**src/rtl/pc_gen_pkg.sv**
```systemverilog
// Shared types and default vectors for the fetch-PC generator.
// Imported by pc_gen and pc_perf_cnt.
package pc_gen_pkg;

    typedef enum logic [1:0] {
        BOOT = 2'd0,
        RUN  = 2'd1,
        HALT = 2'd2
    } pc_state_e;

    typedef enum logic [1:0] {
        SEL_SEQ   = 2'd0,
        SEL_HOLD  = 2'd1,
        SEL_REDIR = 2'd2,
        SEL_TRAP  = 2'd3
    } npc_sel_e;

    localparam logic [31:0] DEF_RESET_VEC = 32'h0000_0000;
    localparam logic [31:0] DEF_TRAP_VEC  = 32'h0000_1C00;

endpackage

```
**src/rtl/pc_perf_cnt.sv**
```systemverilog
// Enable-gated wrapping counter: one cycle from enable to updated count.
// No backpressure; counts whenever en_i is high outside reset.
module pc_perf_cnt
    import pc_gen_pkg::*;
#(
    parameter int CNT_W = 32
) (
    input  logic             clk,
    input  logic             rstn,
    input  logic             en_i,
    output logic [CNT_W-1:0] cnt_o
);

    logic [CNT_W-1:0] cnt_q;

    always_ff @(posedge clk or negedge rstn) begin
        if (!rstn) begin
            cnt_q <= '0;
        end else if (en_i) begin
            cnt_q <= cnt_q + 1'b1;
        end
    end

    assign cnt_o = cnt_q;

endmodule

```
**src/rtl/pc_gen.sv**
```systemverilog
// Fetch-PC generator: pc_o registered, npc_o combinational; one cycle per step.
// Stall or imem not-ready holds the PC; trap/redirect always win. Macro: PC_GEN_PERF_CNT_EN.
module pc_gen
    import pc_gen_pkg::*;
#(
    parameter int              XLEN       = 32,
    parameter logic [XLEN-1:0] RESET_VEC  = XLEN'(DEF_RESET_VEC),
    parameter logic [XLEN-1:0] TRAP_VEC   = XLEN'(DEF_TRAP_VEC),
    parameter int              INST_BYTES = 4,
    parameter int              CNT_W      = 32
) (
    input  logic             clk,
    input  logic             rstn,
    input  logic             stall_i,
    input  logic             fetch_ready_i,
    input  logic             redirect_i,
    input  logic [XLEN-1:0]  redirect_pc_i,
    input  logic             trap_i,
    input  logic             halt_i,
    input  logic             retire_i,
    output logic [XLEN-1:0]  pc_o,
    output logic             pc_valid_o,
    output logic [XLEN-1:0]  npc_o,
    output logic             misalign_o,
    output logic             halted_o,
    output logic [CNT_W-1:0] cycle_cnt_o,
    output logic [CNT_W-1:0] instret_cnt_o,
    output logic [CNT_W-1:0] stall_cnt_o
);

    localparam logic [XLEN-1:0] ALIGN_MASK = XLEN'(INST_BYTES - 1);
    localparam logic [XLEN-1:0] INC        = XLEN'(INST_BYTES);

    pc_state_e       state_q, state_d;
    npc_sel_e        sel_d;
    logic [XLEN-1:0] pc_q;
    logic            pc_valid_q;
    logic            halted_q;
    logic            misalign_q, misalign_d;
    logic            hold;
    logic            redir_misal;
    logic            stall_en;

    assign hold        = stall_i || !fetch_ready_i;
    assign redir_misal = (redirect_pc_i & ALIGN_MASK) != '0;

    always_comb begin
        state_d    = state_q;
        sel_d      = SEL_HOLD;
        misalign_d = 1'b0;
        case (state_q)
            BOOT: begin
                state_d = RUN;
            end
            RUN, HALT: begin
                // Trap and redirect share handling in both states; they also pull HALT back to RUN.
                if (trap_i) begin
                    sel_d   = SEL_TRAP;
                    state_d = RUN;
                end else if (redirect_i) begin
                    state_d = RUN;
                    if (redir_misal) begin
                        sel_d      = SEL_TRAP;
                        misalign_d = 1'b1;
                    end else begin
                        sel_d = SEL_REDIR;
                    end
                end else if (state_q == HALT || halt_i) begin
                    sel_d   = SEL_HOLD;
                    state_d = HALT;
                end else if (hold) begin
                    sel_d = SEL_HOLD;
                end else begin
                    sel_d = SEL_SEQ;
                end
            end
            default: begin
                state_d = BOOT;
            end
        endcase
    end

    always_comb begin
        npc_o = pc_q;
        case (sel_d)
            SEL_SEQ:   npc_o = pc_q + INC;
            SEL_HOLD:  npc_o = pc_q;
            SEL_REDIR: npc_o = redirect_pc_i;
            SEL_TRAP:  npc_o = TRAP_VEC;
            default:   npc_o = pc_q;
        endcase
    end

    always_ff @(posedge clk or negedge rstn) begin
        if (!rstn) begin
            state_q    <= BOOT;
            pc_q       <= RESET_VEC;
            pc_valid_q <= 1'b0;
            halted_q   <= 1'b0;
            misalign_q <= 1'b0;
        end else begin
            state_q    <= state_d;
            pc_q       <= npc_o;
            pc_valid_q <= (state_d == RUN);
            halted_q   <= (state_d == HALT);
            misalign_q <= misalign_d;
        end
    end

    assign pc_o       = pc_q;
    assign pc_valid_o = pc_valid_q;
    assign halted_o   = halted_q;
    assign misalign_o = misalign_q;

    assign stall_en = (state_q == RUN) && !trap_i && !redirect_i && hold;

    pc_perf_cnt #(.CNT_W(CNT_W)) u_cycle_cnt (
        .clk   (clk),
        .rstn  (rstn),
        .en_i  (1'b1),
        .cnt_o (cycle_cnt_o)
    );

`ifdef PC_GEN_PERF_CNT_EN
    pc_perf_cnt #(.CNT_W(CNT_W)) u_instret_cnt (
        .clk   (clk),
        .rstn  (rstn),
        .en_i  (retire_i),
        .cnt_o (instret_cnt_o)
    );

    pc_perf_cnt #(.CNT_W(CNT_W)) u_stall_cnt (
        .clk   (clk),
        .rstn  (rstn),
        .en_i  (stall_en),
        .cnt_o (stall_cnt_o)
    );
`else
    logic unused_perf;
    assign unused_perf   = retire_i ^ stall_en;
    assign instret_cnt_o = '0;
    assign stall_cnt_o   = '0;
`endif

endmodule

```
**config.mk**
```make
export PLATFORM = asap7
export DESIGN_NAME = pc_gen
export DESIGN_NICKNAME = d
export VERILOG_FILES = /design/src/rtl/pc_gen_pkg.sv /design/src/rtl/pc_perf_cnt.sv /design/src/rtl/pc_gen.sv
export SDC_FILE = /design/constraint.sdc
export NUM_CORES = 1
export LEC_CHECK = 0
export BUFFER_PORTS_ARGS = -buffer_cell BUFx4_ASAP7_75t_R
export CELL_PAD_IN_SITES_DETAIL_PLACEMENT = 1
export CELL_PAD_IN_SITES_GLOBAL_PLACEMENT = 2
export CORE_MARGIN = 1.2
export CORE_UTILIZATION = 30
export CORNER = TC
export DETAILED_ROUTE_END_ITERATION = 10
export PLACE_DENSITY = 0.83
export SLEW_MARGIN = 20
export SYNTH_ARGS = -nofsm -noshare
export SYNTH_HDL_FRONTEND = slang
export SYNTH_SLANG_ARGS = --single-unit
```
**constraint.sdc**
```tcl
# times in ps, capacitances in fF
create_clock -name clk -period 490 [get_ports clk]
set_input_delay 98 -clock clk [delete_from_list [all_inputs] [get_ports clk]]
set_output_delay 98 -clock clk [all_outputs]
set_load 1 [all_outputs]
```
==> After elaboration in Yosys (flattened, before gate mapping) <==
Index checks and enable logic that the tools add are counted.
{ "word_totals": {"register_bits": 69, "latchBits": 0, "mem_bits_rw": 0, "romBits": 0, "inputBits": 40, "output_inout_bits": 163, "elab_cells": 37, "mem_count": 0} }
{ "op_classes": {"n_addsub": 2, "n_mul": 0, "div_mod_pow": 0, "order_cmp": 0, "eq_ne": 7, "shift": 0, "muxes": 15, "bitwise_logic": 0, "n_reduce_logical": 7} }
{ "op_table": {"columns": ["op", "count"], "rows": [
  ["32-bit case mux with 4 select lines", 1],
  ["32-bit by 1-bit adder with 32-bit output, second input constant", 1],
  ["32-bit by 3-bit adder with 32-bit output, second input constant", 1],
  ["32-bit nonzero test", 1],
  ["2-bit two-way mux", 6],
  ["2-bit equality test, second input constant", 4],
  ["1-bit two-way mux", 7],
  ["2-bit by 1-bit equality test with 1-bit output, second input constant", 3],
  ["2-bit zero test", 2],
  ["2-bit case mux with 2 select lines", 1],
  ["1-bit logical OR", 2],
  ["2-bit OR reduction", 1],
  ["1-bit zero test", 1]
]} }

==> Depth between registers and ports, before layout <==
Gate-level depths: netlist of run 1.
{ "logic_depth": {"ltp_word": 9, "ltp_mapped": 6, "ltp_nobuf": 5} }

==> Cells and area by module <==
A second synthesis of run 1 with hierarchy kept.
{ "hier_totals": {"hier_cells": 473, "hier_area_um2": 62.898} }
{ "modules_own_cells": {"columns": ["module", "instances", "cells_each", "area_each_um2", "seq_area_each_um2"], "rows": [
  ["pc_gen", 1, 302, 37.179, 13.268],
  ["pc_perf_cnt", 1, 171, 25.719, 12.131]
]} }

==> Worst setup path before layout of run 1 <==
Ideal clock, no wire load.
{ "synth_path": {"path_type": "reg2out", "from": "register pc_q[3] (netlist: pc_o[3])", "to": "output npc_o[28]", "t_arrival_ps": 296.2, "slack_ps": 95.8, "path_stages_with_launch": 6, "path_cell_list": "DFFASRHQNx1 -> OR5x1 -> OR3x1 -> OR3x1 -> OA211x2 -> AO221x1"} }
{ "synth_between": {"elab_chain_len": 2} }
{ "synth_lines": {"columns": ["element", "line", "source"], "rows": [
  ["from (decl)", "pc_gen.sv:36", "logic [XLEN-1:0] pc_q;"],
  ["from (signal assigned)", "pc_gen.sv:103", "pc_q <= npc_o;"],
  ["32-bit by 3-bit adder with 32-bit output", "pc_gen.sv:86", "SEL_SEQ: npc_o = pc_q + INC;"],
  ["32-bit case mux with 4 select lines", "pc_gen.sv:85", "case (sel_d)"],
  ["to (decl)", "pc_gen.sv:23", "output logic [XLEN-1:0] npc_o,"]
]} }
No other way between the ends.

==> Final worst setup path of run 1 <==
{ "layout_path": {"from": "register pc_q[3] (netlist: pc_o[3])", "to": "output npc_o[13]"} }
Same word-level chain as after synthesis.

==> summary.txt, run 1 <==
Die W: 16.44 um
GP Congestion: 0.5412
vias in the first global route: 4661
Logic pwr share: 20.9%
worst skew pair latency: 64 ps
largest stage delay on the critical path: 64 ps
Hold EP: u_cycle_cnt.cnt_o[0]$_DFF_PN0_
Buf/Inv on CP: 3
worst slew pin tran: 175.0 ps
leakage power: 73.91 nW
IO Count: 203
Compound-Gate Fraction of Synth Area: 16.49%
Slew Limit Fails: 0
# H-tree levels: 3
share of the synthesized area in the top cell type: 42.93%
flop2flop setup slack: 137 ps
min cycle time layout: 478.4 ps
post-synthesis simple-gate area fraction: 17.69%
Syn Inst Count: 440
Routed M3 length: 803 um
Hold Crit Start: u_cycle_cnt.cnt_o[0]$_DFF_PN0_
Crit path max-delay family: simple AND/OR/NAND/NOR gates
DP Area: 76.89 um^2
launching point of the worst reg2reg path: u_cycle_cnt.cnt_o[0]$_DFF_PN0_
Reg clk slew, reported paths: 24 ps
commonest cells in the netlist: BUFx2 (74), INVx1 (74), DFFASRHQNx1 (67), XNOR2x2 (27), OR3x1 (25)
Final Cycle Share: 97.63%
pin count of the biggest net entering global routing: 68
initial DRC count: 97
drt pass-1 iters: 3
crit path launch type: flop
Main synth FF type: DFFASRHQNx1
Total Power: 0.2971 mW
Most common cell on crit path: OR3x1
CP Max Fanout: 4
Max VDD drop: 0.001135 V
CTS sink cnt: 67
CP endpoint kind: output port
Mapped Area: 59.17 um^2
CTS root buf: BUFx4
Num CTS Buffers: 9
total number of vias: 4786
main combinational cell family by area after synthesis: simple AND/OR/NAND/NOR gates
Power Density: 3669 mW/mm^2
final worst slack: 11.60 ps
final setup vio count: 0
Adder-Cell Fraction of Synth Area: 0%
Die Area: 270.4 um^2
initial core utilization: 30.72%
WP depth: 8
slew margin rel.: 45.31%
share of layout cells above drive strength 1: 39.02%
top post-synthesis cells by area: DFFASRHQNx1 (43%), BUFx2 (9.1%), XNOR2x2 (7.3%)
setup_tns: 0 ps
Final Util: 42.05%
Worst Hold Depth: 0
total global routing overflow: 0
Yosys top cell by area: DFFASRHQNx1
Synth async-reset ratio: 100.0%
n_diodes: 0
I/O Buffers: 137
MaxCap Viol Count: 0
Hold Vio Cnt, Final: 0
placed insts: 740
Avg Cell Area, Syn: 0.1345 um^2
DP HPWL: 1.318 mm
fin nets: 709
Clock Tree Buf Depth: 2
Power Internal: 0.1997 mW
final instance count without filler cells: 776
Place WS: 24.67 ps
Crit-path slowest cell: DFFASRHQNx1
cell row count: 51
Design Area, Final: 80.99 um^2
status: complete, no violations
CP Launch Point: pc_o[3]$_DFF_PN0_
Yosys reg bits: 67
Hold Path Class: flop to flop
fmax: 2090 MHz
WP data arrival: 380 ps
die extent in y: 16.44 um
hold_ws: 61.50 ps
GRT Total Usage: 7.380%
crit-path cells: BUFx6f -> OR5x1 -> BUFx3 -> OR2x6 -> OR3x1 -> OR3x1 -> AO32x1 -> BUFx4
wl on M2: 586 um
cells on worst reg2reg path: 5
core area: 192.6 um^2
Reg-to-Reg End: u_cycle_cnt.cnt_o[27]$_DFF_PN0_
drt wl/cell: 2.179 um
Post-route DRC: 0
sequential power share: 35.3%
Switch Pwr: 0.09734 mW
post-synthesis cell type count: 31
average vias per placed instance: 6.168
Layout area overhead: 36.89%
CTS tree: built
Routed Antenna Nets: 0
Clk pwr share: 43.8%
xor/xnor share of the synthesized area: 8.157%
Worst Clk Skew: 4.608 ps
Total Wirelength: 1.691 mm
length of routed M4 wiring: 207 um
CP Class: flop to output port
Switching Fraction: 32.76%
register area share after synthesis: 42.93%
Ys Warns: 1
RSZ-0062 raised after global routing: yes
CP Data Required Time: 392 ps
global-route wire length before repair: 2.492 mm
## how the worst max path moves through the flow
stage | endpoint | slack (ps)
after floorplan | npc_o[28] | 96
after CTS | npc_o[28] | 0.7
after detailed placement | npc_o[8] | 25
after global placement | npc_o[8] | 24
final | npc_o[13] | 12
after global routing | npc_o[28] | -1
## cell type report
cell class	instances	area, um^2
clock buffer	14	1.779
inverter	74	3.237
sequential	67	25.40
timing repair buffer	163	16.37
clock inverter	2	0.1604
tie	131	5.730
fill	1276	111.6
multi-input combinational	223	25.34
tap	102	2.974
## logic make-up after synthesis
kind of cell,after synthesis
AOI/OAI and AO/OA,82
xor gates and xnor gates,30
buffers and inverters,148
DFF,67
other,2
and+or+nand+nor,111
## sequential cells by signal, summed over array words and instances, names as in the netlist
register and cells:
halted_o 1, misalign_o 1, pc_o 32, state_q 1, u_cycle_cnt.cnt_o 32
## repair_timing
| item | in CTS | in global routing |
|---|---|---|
| setup buffers | 9 | 11 |
| gates resized for setup | 3 | 1 |
| pin swaps | 2 | 9 |
| setup endpoints to repair | 14 | 7 |
| hold buffers | 0 | 0 |
## cell usage in the layout, fill, tap and decap left out, types with 2 or more instances in the layout
master / Yosys / layout
AO222x2: 4 / 4
OR4x1: 18 / 18
OA211x2: 7 / 7
OR3x1: 25 / 23
AND2x2: 14 / 14
OA31x2: 2 / 2
TIELOx1: 1 / 64
NAND2x1: 5 / 5
OR3x2: 1 / 3
INVx1: 74 / 74
BUFx10: 0 / 3
AO32x1: 10 / 10
OR2x2: 20 / 19
XNOR2x2: 27 / 27
AO221x1: 5 / 5
NOR2x1: 9 / 9
XOR2x2: 2 / 2
OAI21x1: 19 / 19
BUFx3: 0 / 24
BUFx6f: 0 / 2
TIEHIx1: 1 / 67
BUFx4: 0 / 146
OR5x1: 12 / 12
AND4x1: 2 / 2
AO21x1: 20 / 20
AO22x1: 9 / 9
DFFASRHQNx1: 67 / 67
AND3x1: 3 / 3
OA21x2: 4 / 4
## metal layers
layer  up-vias  track usage [%]  part of all wire [%]
M7           -                0                     0
M6           0                0                     0
M5           0            2.636                   5.4
M4         123            3.941                    12
M3         341            15.07                    47
M2        2570            14.46                    35
M1        1752                -                     -
## power by group through the flow
stage               clock (mW)  sequential [mW]  combinational (mW)
floorplan                    0            0.108              0.0379
detailed placement           0            0.109              0.0572
global route             0.138            0.105              0.0662
finish                   0.130            0.105              0.0621
CTS                      0.133            0.105              0.0600
global placement             0            0.109              0.0569
No activity file was read; power rests on OpenSTA's default activity.
==> inputs of run 2 (changes only) <==
--- a/config.mk
+++ b/config.mk
@@ -12,8 +12,10 @@
 export CORE_UTILIZATION = 30
 export CORNER = TC
 export DETAILED_ROUTE_END_ITERATION = 10
-export PLACE_DENSITY = 0.83
+export PLACE_DENSITY_LB_ADDON = 0.12
 export SLEW_MARGIN = 20
 export SYNTH_ARGS = -nofsm -noshare
 export SYNTH_HDL_FRONTEND = slang
+export SYNTH_HIERARCHICAL = 1
+export SYNTH_MINIMUM_KEEP_SIZE = 0
 export SYNTH_SLANG_ARGS = --single-unit
==> summary.txt, run 2 <==
status: finished, violations left (was complete, no violations)
failing checks: setup timing
xor/xnor share of the synthesized area: 8.275% (was 8.157%)
Adder-Cell Fraction of Synth Area: 0% (unchanged)
cell row count: 53 (was 51)
Post-route DRC: 0 (unchanged)
Compound-Gate Fraction of Synth Area: 14.67% (was 16.49%)
most frequent cell after synthesis: BUFx2
Main synth FF type: DFFASRHQNx1 (unchanged)
Reg clk slew, reported paths: 25 ps (was 24 ps)
Hold Path Class: primary input to flop (was flop to flop)
CP Class: flop to output port (unchanged)
Die Area: 284.9 um^2 (was 270.4 um^2)
register area share after synthesis: 40.38% (was 42.93%)
worst slew pin tran: 188.7 ps (was 175.0 ps)
initial DRC count: 131 (was 97)
CP Data Required Time: 392 ps (about the same)
initial core utilization: 30.49% (was 30.72%)
worst skew pair latency: 64 ps (about the same)
average vias per placed instance: 6.259 (was 6.168)
Mapped Area: 62.90 um^2 (was 59.17 um^2)
final worst slack: -1.125 ps (was 11.60 ps)
CTS hold repair buffers: 0 (unchanged)
MaxCap Viol Count: 0 (unchanged)
wl on M2: 619 um (was 586 um)
drt wl/cell: 2.211 um (was 2.179 um)
DP HPWL: 1.402 mm (was 1.318 mm)
Routed M3 length: 884 um (was 803 um)
fin nets: 747 (was 709)
vias in the first global route: 5145 (was 4661)
Yosys reg bits: 67 (unchanged)
final instance count without filler cells: 817 (was 776)
Synth async-reset ratio: 100.0% (unchanged)
most common cell after layout, fill and taps aside: BUFx4 (unchanged)
Ys Warns: 33 (was 1)
leakage power: 68.77 nW (was 73.91 nW)
GP Congestion: 0.5533 (was 0.5412)
Global Route M2 Usage: 14.39% (was 14.46%)
grt M4 use: 3.906% (was 3.941%)
pin count of the biggest net entering global routing: 68 (unchanged)
slew margin rel.: 41.03% (was 45.31%)
core area: 206.3 um^2 (was 192.6 um^2)
Syn Inst Count: 473 (was 440)
Power Density: 5580 mW/mm^2 (was 3669 mW/mm^2)
DP Area: 80.66 um^2 (was 76.89 um^2)
n_diodes: 0 (unchanged)
placed insts: 779 (was 740)
share of the synthesized area in the top cell type: 40.38% (was 42.93%)
Avg Cell Area, Syn: 0.1330 um^2 (was 0.1345 um^2)
CP endpoint kind: output port (unchanged)
Total Power: 0.4738 mW (was 0.2971 mW)
storage element area: 25.40 um^2 (unchanged)
fmax: 2036 MHz (was 2090 MHz)
total number of vias: 5114 (was 4786)
drt pass-1 iters: 4 (was 3)
Fillers: 1358 (was 1276)
Die W: 16.88 um (was 16.44 um)
Yosys top cell by area: DFFASRHQNx1 (unchanged)
Layout area overhead: 34.98% (was 36.89%)
Routed Antenna Nets: 0 (unchanged)
RSZ-0062 raised after global routing: yes (unchanged)
commonest cells in the netlist: BUFx2 (74), INVx1 (71), DFFASRHQNx1 (67), OR4x1 (37), OR3x1 (36) (was BUFx2 (74), INVx1 (74), DFFASRHQNx1 (67), XNOR2x2 (27), OR3x1 (25))
post-synthesis cell type count: 33 (was 31)
CTS root buf: BUFx4 (unchanged)
length of routed M4 wiring: 185 um (was 207 um)
final setup vio count: 1 (was 0)
Place WS: 27.41 ps (was 24.67 ps)
WP data arrival: 393 ps (was 380 ps)
Max VDD drop: 0.001475 V (was 0.001135 V)
main combinational cell family by area after synthesis: simple AND/OR/NAND/NOR gates (unchanged)
Total Wirelength: 1.806 mm (was 1.691 mm)
Num CTS Buffers: 9 (unchanged)
die extent in y: 16.88 um (was 16.44 um)
Design Area, Final: 84.90 um^2 (was 80.99 um^2)
CTS sink cnt: 67 (unchanged)
Final Cycle Share: 100.2% (was 97.63%)
Hold Vio Cnt, Final: 0 (unchanged)
top post-synthesis cells by area: DFFASRHQNx1 (40%), BUFx2 (8.6%), XNOR2x2 (6.6%) (was DFFASRHQNx1 (43%), BUFx2 (9.1%), XNOR2x2 (7.3%))
# H-tree levels: 3 (unchanged)
share of layout cells above drive strength 1: 36.99% (was 39.02%)
CP Max Fanout: 7 (was 4)
M3 usage: 15.29% (was 15.07%)
crit path launch type: flop (unchanged)
I/O Buffers: 137 (unchanged)
CTS tree: built (unchanged)
IO Count: 203 (unchanged)
GRT Total Usage: 7.470% (was 7.380%)
post-synthesis simple-gate area fraction: 21.88% (was 17.69%)
global-route wire length before repair: 2.684 mm (was 2.492 mm)
area of the multi-input gates: 28.36 um^2 (was 25.34 um^2)
Clock Tree Buf Depth: 2 (unchanged)
min cycle time layout: 491.1 ps (was 478.4 ps)
GRT Max-Usage Layer: M3 (unchanged)
hold_ws: 62.26 ps (was 61.50 ps)
Slew Limit Fails: 0 (unchanged)
total global routing overflow: 0 (unchanged)
Worst Clk Skew: 4.957 ps (was 4.608 ps)
commonest cells after routing, fill and taps aside: BUFx4 (137), INVx1 (71), TIEHIx1 (70), DFFASRHQNx1 (67), TIELOx1 (64) (was BUFx4 (146), INVx1 (74), DFFASRHQNx1 (67), TIEHIx1 (67), TIELOx1 (64))
run 2: final cells by class:
cell class                 instances  share of cell area, %
clock inverter                     3                 0.2748
sequential                        67                  29.92
tie                              134                  6.904
multi-input combinational        254                  33.40
tap                              106                  3.641
timing repair buffer             170                  20.44
inverter                          71                  3.658
clock buffer                      12                  1.769
run 2: routing by layer:
layer	vias up	share of wire, %
M1	1895	-
M2	2753	34
M3	334	49
M4	132	10
M5	0	6.4
M6	0	0
M7	-	0
run 2: logic make-up (layout without fill, tap and decap cells):
logic type | after synthesis | count (layout)
AOI/OAI and AO/OA | 78 | 79
xor gates and xnor gates | 32 | 32
DFF | 67 | 67
and+or+nand+nor | 143 | 143
other | 3 | 134
buffers and inverters | 150 | 256
run 2: path summary, 6_finish.rpt:
path / to / cells past startpoint / slack (ps) / startpoint
hold reg to reg: pc_o[1]$_DFF_PN0_ / 2 / 70 / pc_o[1]$_DFF_PN0_
max in group asynchronous: pc_o[11]$_DFF_PN0_ / 1 / 379 / rstn
setup / recovery: npc_o[24] / 7 / -1 / pc_o[6]$_DFF_PN0_
setup reg to reg: pc_o[25]$_DFF_PN0_ / 6 / 167 / pc_o[6]$_DFF_PN0_
hold / removal: pc_o[3]$_DFF_PN0_ / 2 / 62 / redirect_pc_i[3]
min in group asynchronous: u_cycle_cnt/cnt_o[21]$_DFFE_PN0P_ / 1 / 62 / rstn
run 2: timing repair:
action / 4_1_cts / 5_1_grt
setup buffers: 11 / 11
cloned: 0 / 1
resized for setup: 7 / 10
endpoints found under the setup margin: 17 / 26
pin swaps: 12 / 11
run 2: report_power, final:
part / total, mW / internal, mW / switching, mW / leakage [nW]
sequential: 0.180 / 0.151 / 0.0288 / 11.1
clock: 0.120 / 0.0593 / 0.0605 / 2.18
combinational: 0.174 / 0.0984 / 0.0753 / 55.5
run 2: critical path, cell delays in order (launching register included):
cell and delay [ps]:
DFFASRHQNx1 66, OR4x1 44, OR5x2 71, BUFx6f 26, OR5x1 51, AND2x2 24
AO21x1 24, BUFx4f 20
run 2: through the flow:
step | setup TNS, ps | util (%)
floorplan | 0 | -
global placement | 0 | 39.09
detailed placement | 0 | 39.09
CTS | -10.10 | 40.48
global route | -56.51 | 41.15
finish | -1.125 | 41.15
==> inputs of run 3 (changes only) <==
--- a/config.mk
+++ b/config.mk
@@ -8,10 +8,12 @@
 export BUFFER_PORTS_ARGS = -buffer_cell BUFx4_ASAP7_75t_R
 export CELL_PAD_IN_SITES_DETAIL_PLACEMENT = 1
 export CELL_PAD_IN_SITES_GLOBAL_PLACEMENT = 2
+export CORE_ASPECT_RATIO = 0.9
 export CORE_MARGIN = 1.2
 export CORE_UTILIZATION = 30
 export CORNER = TC
 export DETAILED_ROUTE_END_ITERATION = 10
+export GPL_TIMING_DRIVEN = 0
 export PLACE_DENSITY_LB_ADDON = 0.12
 export SLEW_MARGIN = 20
 export SYNTH_ARGS = -nofsm -noshare
==> summary.txt, run 3 (same netlist as run 2, synthesis figures left out) <==
status: finished, violations left (unchanged)
failing checks: setup timing (unchanged)
final setup vio count: 2 (was 1)
CTS hold repair buffers: 0 (unchanged)
leakage power: 80.35 nW (was 68.77 nW)
final worst slack: -2.138 ps (was -1.125 ps)
n_diodes: 0 (unchanged)
most common cell after layout, fill and taps aside: BUFx4 (unchanged)
Post-route DRC: 0 (unchanged)
worst skew pair latency: 65 ps (was 64 ps)
drt wl/cell: 2.160 um (was 2.211 um)
CTS tree: built (unchanged)
drt pass-1 iters: 4 (unchanged)
GRT Total Usage: 7.956% (was 7.470%)
Power Density: 5350 mW/mm^2 (was 5580 mW/mm^2)
Hold Vio Cnt, Final: 0 (unchanged)
RSZ-0062 raised after global routing: yes (unchanged)
Clk pwr share: 24.0% (was 25.3%)
pin count of the biggest net entering global routing: 68 (unchanged)
Power Internal: 0.3176 mW (was 0.3091 mW)
CP Max Fanout: 6 (was 7)
CTS sink cnt: 67 (unchanged)
share of layout cells above drive strength 1: 43.57% (was 36.99%)
placed insts: 841 (was 779)
IO Count: 203 (unchanged)
hold_ws: 52.79 ps (was 62.26 ps)
initial core utilization: 30.70% (was 30.49%)
Fillers: 1443 (was 1358)
slew margin rel.: 37.58% (was 41.03%)
CP endpoint kind: output port (unchanged)
largest stage delay on the critical path: 72 ps (was 71 ps)
average vias per placed instance: 6.260 (was 6.259)
die extent in y: 16.14 um (was 16.88 um)
Die W: 17.66 um (was 16.88 um)
Crit-path slowest cell: DFFASRHQNx1 (was OR5x2)
cells on worst reg2reg path: 9 (was 6)
Routed Antenna Nets: 0 (unchanged)
# H-tree levels: 3 (unchanged)
CTS root buf: BUFx4 (unchanged)
area of the multi-input gates: 28.29 um^2 (was 28.36 um^2)
I/O Buffers: 137 (unchanged)
Total Wirelength: 1.912 mm (was 1.806 mm)
global-route wire length before repair: 2.838 mm (was 2.684 mm)
Reg clk slew, reported paths: 24 ps (was 25 ps)
cell row count: 50 (was 53)
Switch Pwr: 0.1668 mW (was 0.1646 mW)
Worst Clk Skew: 5.170 ps (was 4.957 ps)
Die Area: 285.0 um^2 (was 284.9 um^2)
fin nets: 822 (was 747)
min cycle time layout: 492.1 ps (was 491.1 ps)
Num CTS Buffers: 9 (unchanged)
Slew Limit Fails: 0 (unchanged)
Most common cell on crit path: BUFx6f
WP data arrival: 394 ps (was 393 ps)
worst slew pin tran: 199.7 ps (was 188.7 ps)
Final Cycle Share: 100.4% (was 100.2%)
Total Power: 0.4844 mW (was 0.4738 mW)
total global routing overflow: 0 (unchanged)
crit-path cells: OR4x1 -> OR5x1 -> BUFx6f -> BUFx6f -> OR3x1 -> OR2x2 -> AO32x1 -> BUFx4f (was OR4x1 -> OR5x2 -> BUFx6f -> OR5x1 -> AND2x2 -> AO21x1 -> BUFx4f)
sequential power share: 37.2% (was 38.0%)
CP Class: flop to output port (unchanged)
MaxCap Viol Count: 0 (unchanged)
Hold Path Class: primary input to asynchronous set/reset pin (was primary input to flop)
initial DRC count: 123 (was 131)
GP Congestion: 0.5633 (was 0.5533)
fmax: 2032 MHz (was 2036 MHz)
final instance count without filler cells: 885 (was 817)
CP Data Required Time: 392 ps (about the same)
core area: 204.8 um^2 (was 206.3 um^2)
Logic pwr share: 38.8% (was 36.7%)
Layout area overhead: 43.95% (was 34.98%)
Max VDD drop: 0.001398 V (was 0.001475 V)
vias in the first global route: 5272 (was 5145)
storage element area: 25.40 um^2 (unchanged)
Switching Fraction: 34.43% (was 34.74%)
DP HPWL: 1.504 mm (was 1.402 mm)
total number of vias: 5540 (was 5114)
crit path launch type: flop (unchanged)
commonest cells after routing, fill and taps aside: BUFx4 (132), TIEHIx1 (70), INVx1 (69), BUFx2 (69), DFFASRHQNx1 (67) (was BUFx4 (137), INVx1 (71), TIEHIx1 (70), DFFASRHQNx1 (67), TIELOx1 (64))
Clock Tree Buf Depth: 2 (unchanged)
==> run 3: cell types whose count changed in the layout (fill, tap and decap cells not counted), moves of 2 or more <==
cell / change
BUFx4: -5
INVx2: +2
BUFx2: +69
BUFx3: +6
INVx1: -2
INVx3: -2
AO22x2: +4
AO22x1: -4
BUFx6f: +6
==> run 3: per-layer routing <==
layer  routed length (um)  up-vias  global-route usage [%]
M1                      -     2040                       -
M2                    735     2997                   17.70
M3                    861      396                   14.74
M4                    220      107                   4.199
M5                     94        0                   2.542
M6                      0        0                       0
M7                      0        -                       0
==> run 3: final timing paths <==
kind,start,slack (ps),endpoint
hold reg to reg,u_cycle_cnt/cnt_o[6]$_DFFE_PN0P_,69,u_cycle_cnt/cnt_o[6]$_DFFE_PN0P_
min in group clk,redirect_pc_i[3],61,pc_o[3]$_DFF_PN0_
hold / removal,rstn,53,u_cycle_cnt/cnt_o[19]$_DFFE_PN0P_
max in group asynchronous,rstn,379,pc_o[13]$_DFF_PN0_
setup reg to reg,pc_o[14]$_DFF_PN0_,132,pc_o[23]$_DFF_PN0_
setup / recovery,pc_o[14]$_DFF_PN0_,-2,npc_o[26]
==> run 3: power groups by stage <==
stage | sequential (mW) | combinational [mW] | clock [mW]
2_1_floorplan | 0.180 | 0.103 | 0
3_3_place_gp | 0.185 | 0.176 | 0
3_5_place_dp | 0.185 | 0.177 | 0
4_1_cts | 0.180 | 0.186 | 0.119
5_1_grt | 0.182 | 0.199 | 0.124
6_report | 0.180 | 0.188 | 0.116
==> run 3: layout make-up <==
type                            instances  share of cell area [%]
Inverter                               71                   3.462
Tap cell                              100                   3.221
Sequential cell                        67                   28.05
Buffer                                 77                   6.667
Clock inverter                          1                 0.09662
Clock buffer                           13                   1.707
Multi-Input combinational cell        253                   31.24
Tie cell                              134                   6.473
Timing Repair Buffer                  169                   19.08
==> run 3: repair_timing <==
item	in CTS	in global routing
setup endpoints to repair	26	28
setup buffers	22	10
resized for setup	26	15
endpoints found under the hold margin	0	0
pin swaps	18	15
==> run 3: per-stage QoR <==
step / TNS [ps] / setup WS, ps / utilization (%) / cell area, um^2
6_report: -2.170 / -2.138 / 44.20 / 90.54
5_1_grt: -122.7 / -14.95 / 44.20 / 90.54
2_1_floorplan: 0 / 80.37 / - / 68.63
4_1_cts: -52.38 / -11.16 / 43.72 / 89.56
3_3_place_gp: 0 / 16.50 / 41.75 / 85.53
3_5_place_dp: 0 / 14.46 / 41.75 / 85.53
==> run 3: critical path: cells and delay by family, from the launching register on <==
| family | cells | cell delay, ps |
|---|---|---|
| AOI/OAI and AO/OA | 1 | 33 |
| DFF | 1 | 72 |
| buffers and inverters | 3 | 67 |
| and+or+nand+nor | 4 | 157 |
